<file path="src/rtl/req_wb_bridge_pkg.sv">
// Shared types for the core-request to Wishbone classic bridge.
// Holds the bridge FSM state encoding used by the top level.
package req_wb_bridge_pkg;

   typedef enum logic [1:0] {
      IDLE = 2'd0,
      BUS  = 2'd1,
      RESP = 2'd2
   } bridge_state_t;

endpackage

</file>
<file path="src/rtl/wb_timeout_counter.sv">
// Counts stb cycles of one Wishbone access; flags the cycle in which the count reaches TIMEOUT_CYCLES.
// Latency: expired_o is combinational from the count; no backpressure, TIMEOUT_CYCLES = 0 disables it.
module wb_timeout_counter #(
   parameter int TIMEOUT_CYCLES = 1024
) (
   input  logic sys_clk,
   input  logic rst_n,
   input  logic clear_i,
   input  logic enable_i,
   output logic expired_o
);

   generate
      if (TIMEOUT_CYCLES == 0) begin : g_off
         logic unused_inputs;
         assign unused_inputs = ^{sys_clk, rst_n, clear_i, enable_i};
         assign expired_o     = 1'b0;
      end else begin : g_on
         localparam int CW = $clog2(TIMEOUT_CYCLES + 1);
         logic [CW-1:0] cnt;
         logic [CW-1:0] cnt_nxt;

         assign cnt_nxt = cnt + 1'b1;

         always_ff @(posedge sys_clk or negedge rst_n) begin
            if (!rst_n) begin
               cnt <= '0;
            end else if (clear_i) begin
               cnt <= '0;
            end else if (enable_i) begin
               cnt <= cnt_nxt;
            end
         end

         // Fires in the stb cycle whose closing edge brings the count to the limit,
         // so the access is aborted after exactly TIMEOUT_CYCLES stb cycles.
         assign expired_o = enable_i && (cnt_nxt == CW'(TIMEOUT_CYCLES));
      end
   endgenerate

endmodule

</file>
<file path="src/rtl/req_wb_bridge.sv">
// Bridges a split read/write request port onto one Wishbone classic master; write wins on contention.
// Latency: response 2 cycles after the request edge with a zero-wait slave; requests are level and only sampled in IDLE.
module req_wb_bridge
   import req_wb_bridge_pkg::*;
#(
   parameter int ADDR_WIDTH     = 32,
   parameter int DATA_WIDTH     = 32,
   parameter int TIMEOUT_CYCLES = 1024,
   parameter int ERR_CNT_WIDTH  = 16
) (
   input  logic                     sys_clk,
   input  logic                     rst_n,
   input  logic [ADDR_WIDTH-1:0]    rw_address_i,
   input  logic [DATA_WIDTH-1:0]    write_data_i,
   input  logic [DATA_WIDTH/8-1:0]  write_strobe_i,
   input  logic                     read_request_i,
   input  logic                     write_request_i,
   output logic [DATA_WIDTH-1:0]    read_data_o,
   output logic                     read_response_o,
   output logic                     write_response_o,
   output logic                     bus_error_o,
   output logic [ERR_CNT_WIDTH-1:0] err_count_o,
   output logic                     wb_cyc_o,
   output logic                     wb_stb_o,
   output logic                     wb_we_o,
   output logic [ADDR_WIDTH-1:0]    wb_addr_o,
   output logic [DATA_WIDTH-1:0]    wb_data_o,
   output logic [DATA_WIDTH/8-1:0]  wb_sel_o,
   input  logic [DATA_WIDTH-1:0]    wb_data_i,
   input  logic                     wb_ack_i,
   input  logic                     wb_err_i
);

   bridge_state_t state;
   bridge_state_t state_nxt;
   logic          accept;
   logic          done;
   logic          fail;
   logic          expired;
   logic          err_flag;

   assign accept = (state == IDLE) && (read_request_i || write_request_i);
   assign done   = (state == BUS) && (wb_ack_i || wb_err_i || expired);
   // A slave ack landing in the expiry cycle still counts as a good completion.
   assign fail   = wb_err_i || (expired && !wb_ack_i);

   wb_timeout_counter #(
      .TIMEOUT_CYCLES (TIMEOUT_CYCLES)
   ) u_timeout (
      .sys_clk   (sys_clk),
      .rst_n     (rst_n),
      .clear_i   (state != BUS),
      .enable_i  (state == BUS),
      .expired_o (expired)
   );

   always_ff @(posedge sys_clk or negedge rst_n) begin
      if (!rst_n) begin
         state <= IDLE;
      end else begin
         state <= state_nxt;
      end
   end

   always_comb begin
      state_nxt        = state;
      read_response_o  = 1'b0;
      write_response_o = 1'b0;
      bus_error_o      = 1'b0;
      case (state)
         IDLE: if (accept) state_nxt = BUS;
         BUS:  if (done)   state_nxt = RESP;
         RESP: begin
            state_nxt        = IDLE;
            read_response_o  = !wb_we_o;
            write_response_o = wb_we_o;
            bus_error_o      = err_flag;
         end
         default: state_nxt = IDLE;
      endcase
   end

   // wb_we_o doubles as the latched direction of the access in flight.
   always_ff @(posedge sys_clk or negedge rst_n) begin
      if (!rst_n) begin
         wb_cyc_o    <= 1'b0;
         wb_stb_o    <= 1'b0;
         wb_we_o     <= 1'b0;
         wb_addr_o   <= '0;
         wb_data_o   <= '0;
         wb_sel_o    <= '0;
         err_flag    <= 1'b0;
         read_data_o <= '0;
         err_count_o <= '0;
      end else begin
         if (accept) begin
            wb_cyc_o  <= 1'b1;
            wb_stb_o  <= 1'b1;
            wb_we_o   <= write_request_i;
            wb_addr_o <= rw_address_i;
            wb_data_o <= write_data_i;
            wb_sel_o  <= write_request_i ? write_strobe_i : '1;
         end
         if (done) begin
            wb_cyc_o <= 1'b0;
            wb_stb_o <= 1'b0;
            err_flag <= fail;
            if (!wb_we_o) begin
               read_data_o <= fail ? '0 : wb_data_i;
            end
            if (fail && (err_count_o != '1)) begin
               err_count_o <= err_count_o + 1'b1;
            end
         end
      end
   end

endmodule
</file>
<file path="config.mk">
export PLATFORM = asap7
export DESIGN_NAME = req_wb_bridge
export DESIGN_NICKNAME = d
export VERILOG_FILES = /design/src/rtl/req_wb_bridge_pkg.sv /design/src/rtl/wb_timeout_counter.sv /design/src/rtl/req_wb_bridge.sv
export SDC_FILE = /design/constraint.sdc
export NUM_CORES = 1
export LEC_CHECK = 0
export BUFFER_PORTS_ARGS = -buffer_cell BUFx3_ASAP7_75t_R
export CELL_PAD_IN_SITES_DETAIL_PLACEMENT = 1
export CELL_PAD_IN_SITES_GLOBAL_PLACEMENT = 1
export CORE_ASPECT_RATIO = 0.9
export CORE_MARGIN = 1.2
export CORE_UTILIZATION = 30
export CORNER = BC
export CTS_BUF_LIST = BUFx4_ASAP7_75t_R BUFx8_ASAP7_75t_R BUFx16f_ASAP7_75t_R
export DETAILED_ROUTE_END_ITERATION = 16
export GPL_TIMING_DRIVEN = 0
export PLACE_DENSITY = 0.72
export SLEW_MARGIN = 40
export SYNTH_ARGS = -nofsm -noshare
export SYNTH_HDL_FRONTEND = slang
export SYNTH_HIERARCHICAL = 1
export SYNTH_MINIMUM_KEEP_SIZE = 0
export SYNTH_SLANG_ARGS = --single-unit
</file>
<file path="constraint.sdc">
# times in ps, capacitances in fF
create_clock -name sys_clk -period 470 [get_ports sys_clk]
set_input_delay 70.5 -clock sys_clk [delete_from_list [all_inputs] [get_ports sys_clk]]
set_output_delay 70.5 -clock sys_clk [all_outputs]
set_load 1 [all_outputs]
</file>
Yosys cells after proc, flatten, opt, wreduce, memory -nomap -nowiden
Cells that the tools add are included.
{"block": "classes", "add_sub_neg": 2, "eq_ne": 7, "muxes": 12, "bitwise_logic": 1, "n_reduce_logical": 17}
{"cell": "$mux W32", "count": 1}
{"cell": "$mux W11", "count": 2}
{"cell": "$add A16 B1 Y16 const B", "count": 1}
{"cell": "$ne A16 B16 Y1 const B", "count": 1}
{"cell": "$add A11 B1 Y11 const B", "count": 1}
{"cell": "$eq A11 B11 Y1 const B", "count": 1}
{"cell": "$reduce_and A2 Y1", "count": 3}
{"cell": "$logic_and A1 B1 Y1", "count": 5}
{"cell": "$mux W1", "count": 5}
{"cell": "$logic_or A1 B1 Y1", "count": 4}
{"cell": "$mux W2", "count": 2}
{"cell": "$mux W4", "count": 1}
{"cell": "$ne A2 B2 Y1 const B", "count": 2}
{"cell": "$pmux W2 S2", "count": 1}
{"cell": "$reduce_bool A2 Y1", "count": 2}
{"cell": "$eq A2 B1 Y1 const B", "count": 1}
{"cell": "$eq A2 B2 Y1 const B", "count": 1}
{"cell": "$logic_not A1 Y1", "count": 2}
{"cell": "$logic_not A2 Y1", "count": 1}
{"cell": "$ne A2 B1 Y1 const B", "count": 1}
{"cell": "$not A1 Y1", "count": 1}
{"block": "totals", "ff_bits": 132, "in_bits": 106}

Logic depth before layout (Yosys ltp)
{"block": "logic_depth", "ltp_word": 7, "depth_mapped": 13}

Hierarchy
The synthesis kept the hierarchy.
{"mod": "req_wb_bridge", "instances": 1, "cells_each": 534, "area_each_um2": 78.251, "seq_area_each_um2": 45.869}
{"mod": "wb_timeout_counter", "instances": 1, "cells_each": 52, "area_each_um2": 8.325, "seq_area_each_um2": 4.170}

Least setup slack after synthesis
Ideal clock, no wire load.
{"block": "synth_path", "path_type": "flip-flop to flip-flop", "from": "reg state[0]", "to": "reg read_data_o[10]", "setup_time_ps": 14.8, "arrival_ps": 261.4, "required_time_ps": 455.2, "setup_slack_ps": 193.8, "path_stages_with_launch": 14, "path_buffers": 2, "synth_period_minus_slack_ps": 276.2, "cell_sequence": "DFFASRHQNx1 > INVx2 > NAND2x2 > INVx1 > INVx2 > NOR2x1 > AND4x1 > OR3x1 > AND3x1 > BUFx6f > AND2x4 > BUFx6f > AND3x1 > AO21x1"}
{"block": "synth_via", "elab_chain_len": 5, "word_cells_on_any_way": 8, "cone_classes": "1 x eq/ne; 1 x mux; 6 x reduce/logical"}
{"item": "start: declaration", "line": "req_wb_bridge.sv:34", "text": "bridge_state_t state;"}
{"item": "start signal: assignment", "line": "req_wb_bridge.sv:61", "text": "state <= state_nxt;"}
{"item": "$eq A2 B1 Y1 (*)", "line": "req_wb_bridge.sv:53", "text": ".enable_i (state == BUS),"}
{"item": "$logic_and A1 B1 Y1 (*)", "line": "wb_timeout_counter.sv:37", "text": "assign expired_o = enable_i && (cnt_nxt == CW'(TIMEOUT_CYCLES));"}
{"item": "via expired", "line": "req_wb_bridge.sv:39", "text": "logic expired;"}
{"item": "$logic_and A1 B1 Y1 / $logic_or A1 B1 Y1 (equally long branches)", "line": "req_wb_bridge.sv:45, req_wb_bridge.sv:43"}
{"item": "$logic_or A1 B1 Y1 / $logic_and A1 B1 Y1 (equally long branches)", "line": "req_wb_bridge.sv:45, req_wb_bridge.sv:43"}
{"item": "$mux W32 / $reduce_and A2 Y1 (equally long branches)"}
{"item": "end signal: assignment", "line": "req_wb_bridge.sv:109", "text": "read_data_o <= fail ? '0 : wb_data_i;"}
{"item": "end: declaration", "line": "req_wb_bridge.sv:18", "text": "output logic [DATA_WIDTH-1:0] read_data_o,"}
The timed path passes the listed nets; every way through them passes the cells marked *.
A chain may end at the register's enable or synchronous reset.

Worst setup path after layout
{"block": "layout_path", "from": "reg state[0]", "to": "reg read_data_o[5]"}
Same word-level chain as after synthesis.

==> results.md <==
* Outcome: finished clean
* Top post-synthesis cells by area: DFFASRHQNx1 (58%), AO21x1 (10%), AND2x2 (7.5%)
* Wl on M2 at between 800 and 900 um
* Syn Std Cell Area at approximately 87 um2
* Leading area contributor after synthesis: DFFASRHQNx1
* Simple-gate share of the synthesized area at 16.79%
* Setup TNS at 0 ps
* M3 wire length at 967 um
* Share of cells above drive strength 1 at 40.14%
* Switching pwr at roughly 0.00072 W
* Slew HR at 75.36%
* TritonRoute pass-1 iters at 4
* Cell chain of the critical path: INVx2, NAND2x2, INVx1, INVx2, NOR2x1, AND4x1, OR3x1, AND3x1, BUFx6f, AND2x4, BUFx6f, AND3x1, AO21x1
* TritonCTS Buffers at 17
* Layout Skew at 5.366 ps
* Ys async rst share at 100.0%
* Seq cells post-synth at 132
* Worst-Skew Late Latency at 78 ps
* Worst-path clk slew at 11 ps
* YS warnings at 33
* Origin of the worst min-delay path: write_strobe_i[2]
* Pint at around 0.0015 W
* Final worst path period share at 65.25%
* Power Dens Cells at 18230 nW/um2
* Placed insts at 1064
* Post-synthesis adder-cell area fraction at 0%
* Die ar. at 376.0 um2
* Clock power frac at a little over a quarter
* FF-to-FF Start: state[0]
* Delay-heaviest family, CP: simple AND/OR/NAND/NOR gates
* Fmax at 3261 MHz
* Die Y-Extent at ~19 um
* Worst-Margin Slew at 78.83 ps
* Post-CTS setup buffers at 0
* Netlist cell types at 32
* Total number of vias at between 6000 and 7000
* Avg Cell Area, Syn at 0.1477 um2
* Nets@finish at 1072
* Initial DRC Count at 143
* Final Slew Violations at 0
* Slowest cell on crit path: DFFASRHQNx1
* Worst-path maximum fanout at 10
* Leak at roughly 63 nW
* Initial Util at 30.50%
* DRT Wirelength at ~2200 um
* Worst setup margin at 163.3 ps
* Dpl ws at 170.5 ps
* Ys flop type: DFFASRHQNx1
* WL/cell at 2.010 um
* Top cell type's share of synthesized area at 57.80%
* Root Buffer: BUFx4
* Clk buf depth at 2
* Top Metal Used: M5
* Worst setup SP type: flip-flop
* Synthesized instance count at 586
* Worst hold path depth at 2
* Routed Antenna Nets at 0
* Worst vdd ir at about 4.2 mV
* All-layer global routing usage at 7.221%
* Vias in the first global route at 6403
* Arrival time worst endpoint at 367 ps
* Combinational share of power at 41.7%
* Global-route wire length before repair at ~3400 um
* H-tree lvl count at 4
* Tot Pwr at 0.002249 W
* Critical Path Start: state[0]
* CTS tree: done
* Kind of critical path: flip-flop to flip-flop
* Boundary pin count at 228
* Std-Cell Core Area at ~280 um2
* Area grow syn2layout at 42.46%
* Finished Layout Cells at 1097
* # diodes at 0
* DR WL M4 at 184 um
* XOR/XNOR share of the synthesized area at approximately 2.7%
* Largest family of logic cells by synthesized area: simple AND/OR/NAND/NOR gates
* CP Depth at 13
* Worst r2r path cells at 13
* Placer congestion estimate at 0.5436
* Sequential power share at 32.3%
* CP peak stage delay at 57 ps
* Num rows at 59
* Vias/cell at 5.921
* Post-synthesis compound-gate area fraction at 13.22%
* Buf+Inv Stages, Crit Path at 5
* Sequential share of the synthesized area at 57.80%
* Switch share at a little under a third
* Fin crit period at 306.7 ps
* RSZ-0062 raised after global routing: false
* I/O Buffers at 227
* Final Core Density at 43.45%
* Final Hold Viols at 0
* Cts hold-fix bufs at 1
* Required @ worst endpoint at 530 ps
* Die X at 20.31 um
* Overflow left after global routing at 0
* Largest net degree at the start of global routing at 40
* Drt drc at 0
* Max Cap Viol at 0
* Clock Sinks at 132
* Endpoints failing setup at 0
* HPWL Detailed at 1726 um
* Worst hold-check path type: input pin to flip-flop
* Crit end category: flip-flop
* Post_cts resized at 0
## worst reg2reg max path, stage delays in order (launching register included)
cell	delay, ps
DFFASRHQNx1	57
INVx2	16
NAND2x2	13
INVx1	20
INVx2	20
NOR2x1	12
AND4x1	29
OR3x1	18
AND3x1	22
BUFx6f	15
AND2x4	19
BUFx6f	17
AND3x1	20
AO21x1	13
## kinds of logic after synthesis
group                  Yosys count
buffers and inverters          158
flip-flops                     132
XOR/XNOR                        14
other                            2
AO/OA/AOI/OAI                  121
AND/OR/NAND/NOR                159
## path summary, 6_finish.rpt
check	end	slack, ps
worst min register to register	err_flag	38
max in group asynchronous	wb_data_o[6]	369
min in group asynchronous	read_data_o[23]	9
worst max-delay path	read_data_o[5]	163
worst max register to register	read_data_o[5]	163
worst min-delay path	wb_sel_o[2]	7
## stage by stage
stage | hold slack, ps | area (um2)
floorplan | 37.03 | 92.26
global placement | 38.08 | 115.6
detailed placement | 38.56 | 116.6
CTS | 3.838 | 123.3
global route | 2.668 | 123.3
finish | 6.737 | 123.3
## cell usage after synthesis (3+ instances only)
library cell,count
BUFx6f,5
INVx1,128
XOR2x2,5
OR5x1,3
NAND2x1,4
BUFx2,20
XNOR2x2,5
OAI21x1,10
BUFx3,3
AO21x1,99
OA22x2,5
XNOR2x1,4
OR4x1,11
AOI21x1,4
NOR2x1,4
AND3x1,42
AND2x2,74
DFFASRHQNx1,132
OR3x1,10
## state kept, by name (all words and copies together) (netlist names)
register,cells
err_count_o,16
err_flag,1
read_data_o,32
state,2
u_timeout/g_on.cnt,11
wb_addr_o,32
wb_data_o,32
wb_sel_o,4
wb_stb_o,1
wb_we_o,1
## routing by layer
layer | track usage [%] | vias up
M3 | 13.21 | 337
M6 | 0 | 0
M7 | 0 | -
M5 | 4.289 | 0
M2 | 15.84 | 3538
M4 | 2.569 | 167
M1 | - | 2453
## cell usage in the layout (no fill, tap or decap), types with 2 or more instances in the layout
| master | synthesis | layout |
|---|---|---|
| BUFx8 | 0 | 3 |
| OR3x1 | 10 | 10 |
| AO21x1 | 99 | 99 |
| OR2x2 | 2 | 2 |
| BUFx2 | 20 | 21 |
| NOR2x1 | 4 | 4 |
| INVx5 | 0 | 3 |
| OR5x1 | 3 | 3 |
| NAND2x1 | 4 | 4 |
| OR4x1 | 11 | 11 |
| OAI21x1 | 10 | 10 |
| BUFx3 | 3 | 229 |
| INVx3 | 0 | 2 |
| AOI21x1 | 4 | 4 |
| XOR2x2 | 5 | 5 |
| XNOR2x1 | 4 | 4 |
| INVx4 | 0 | 3 |
| INVx1 | 128 | 128 |
| BUFx16f | 0 | 19 |
| OA22x2 | 5 | 5 |
| XNOR2x2 | 5 | 5 |
| AND2x2 | 74 | 74 |
| AND3x1 | 42 | 42 |
| INVx2 | 2 | 6 |
| TIEHIx1 | 2 | 132 |
| OR4x2 | 2 | 2 |
| DFFASRHQNx1 | 132 | 132 |
| BUFx6f | 5 | 5 |
| AND2x4 | 2 | 2 |
## layout make-up
cell class	count	area (um2)
plain buffers	28	2.449
inverters	130	5.715
fillers	1833	160.5
clock inverters	12	0.9477
well taps	118	3.441
clock buffers	20	5.759
flip-flops and latches	132	50.04
tie cells	132	5.774
repair buffers	231	20.92
multi-input cells	294	28.29
## power groups by stage
stage / logic [W] / registers, W / clock network, W
global route: 0.000994 / 0.000738 / 0.000609
global placement: 0.000941 / 0.000736 / 0
CTS: 0.000955 / 0.000729 / 0.000593
detailed placement: 0.000950 / 0.000738 / 0
floorplan: 0.000566 / 0.000727 / 0
finish: 0.000937 / 0.000727 / 0.000584
(Power assumes the default switching activity.)
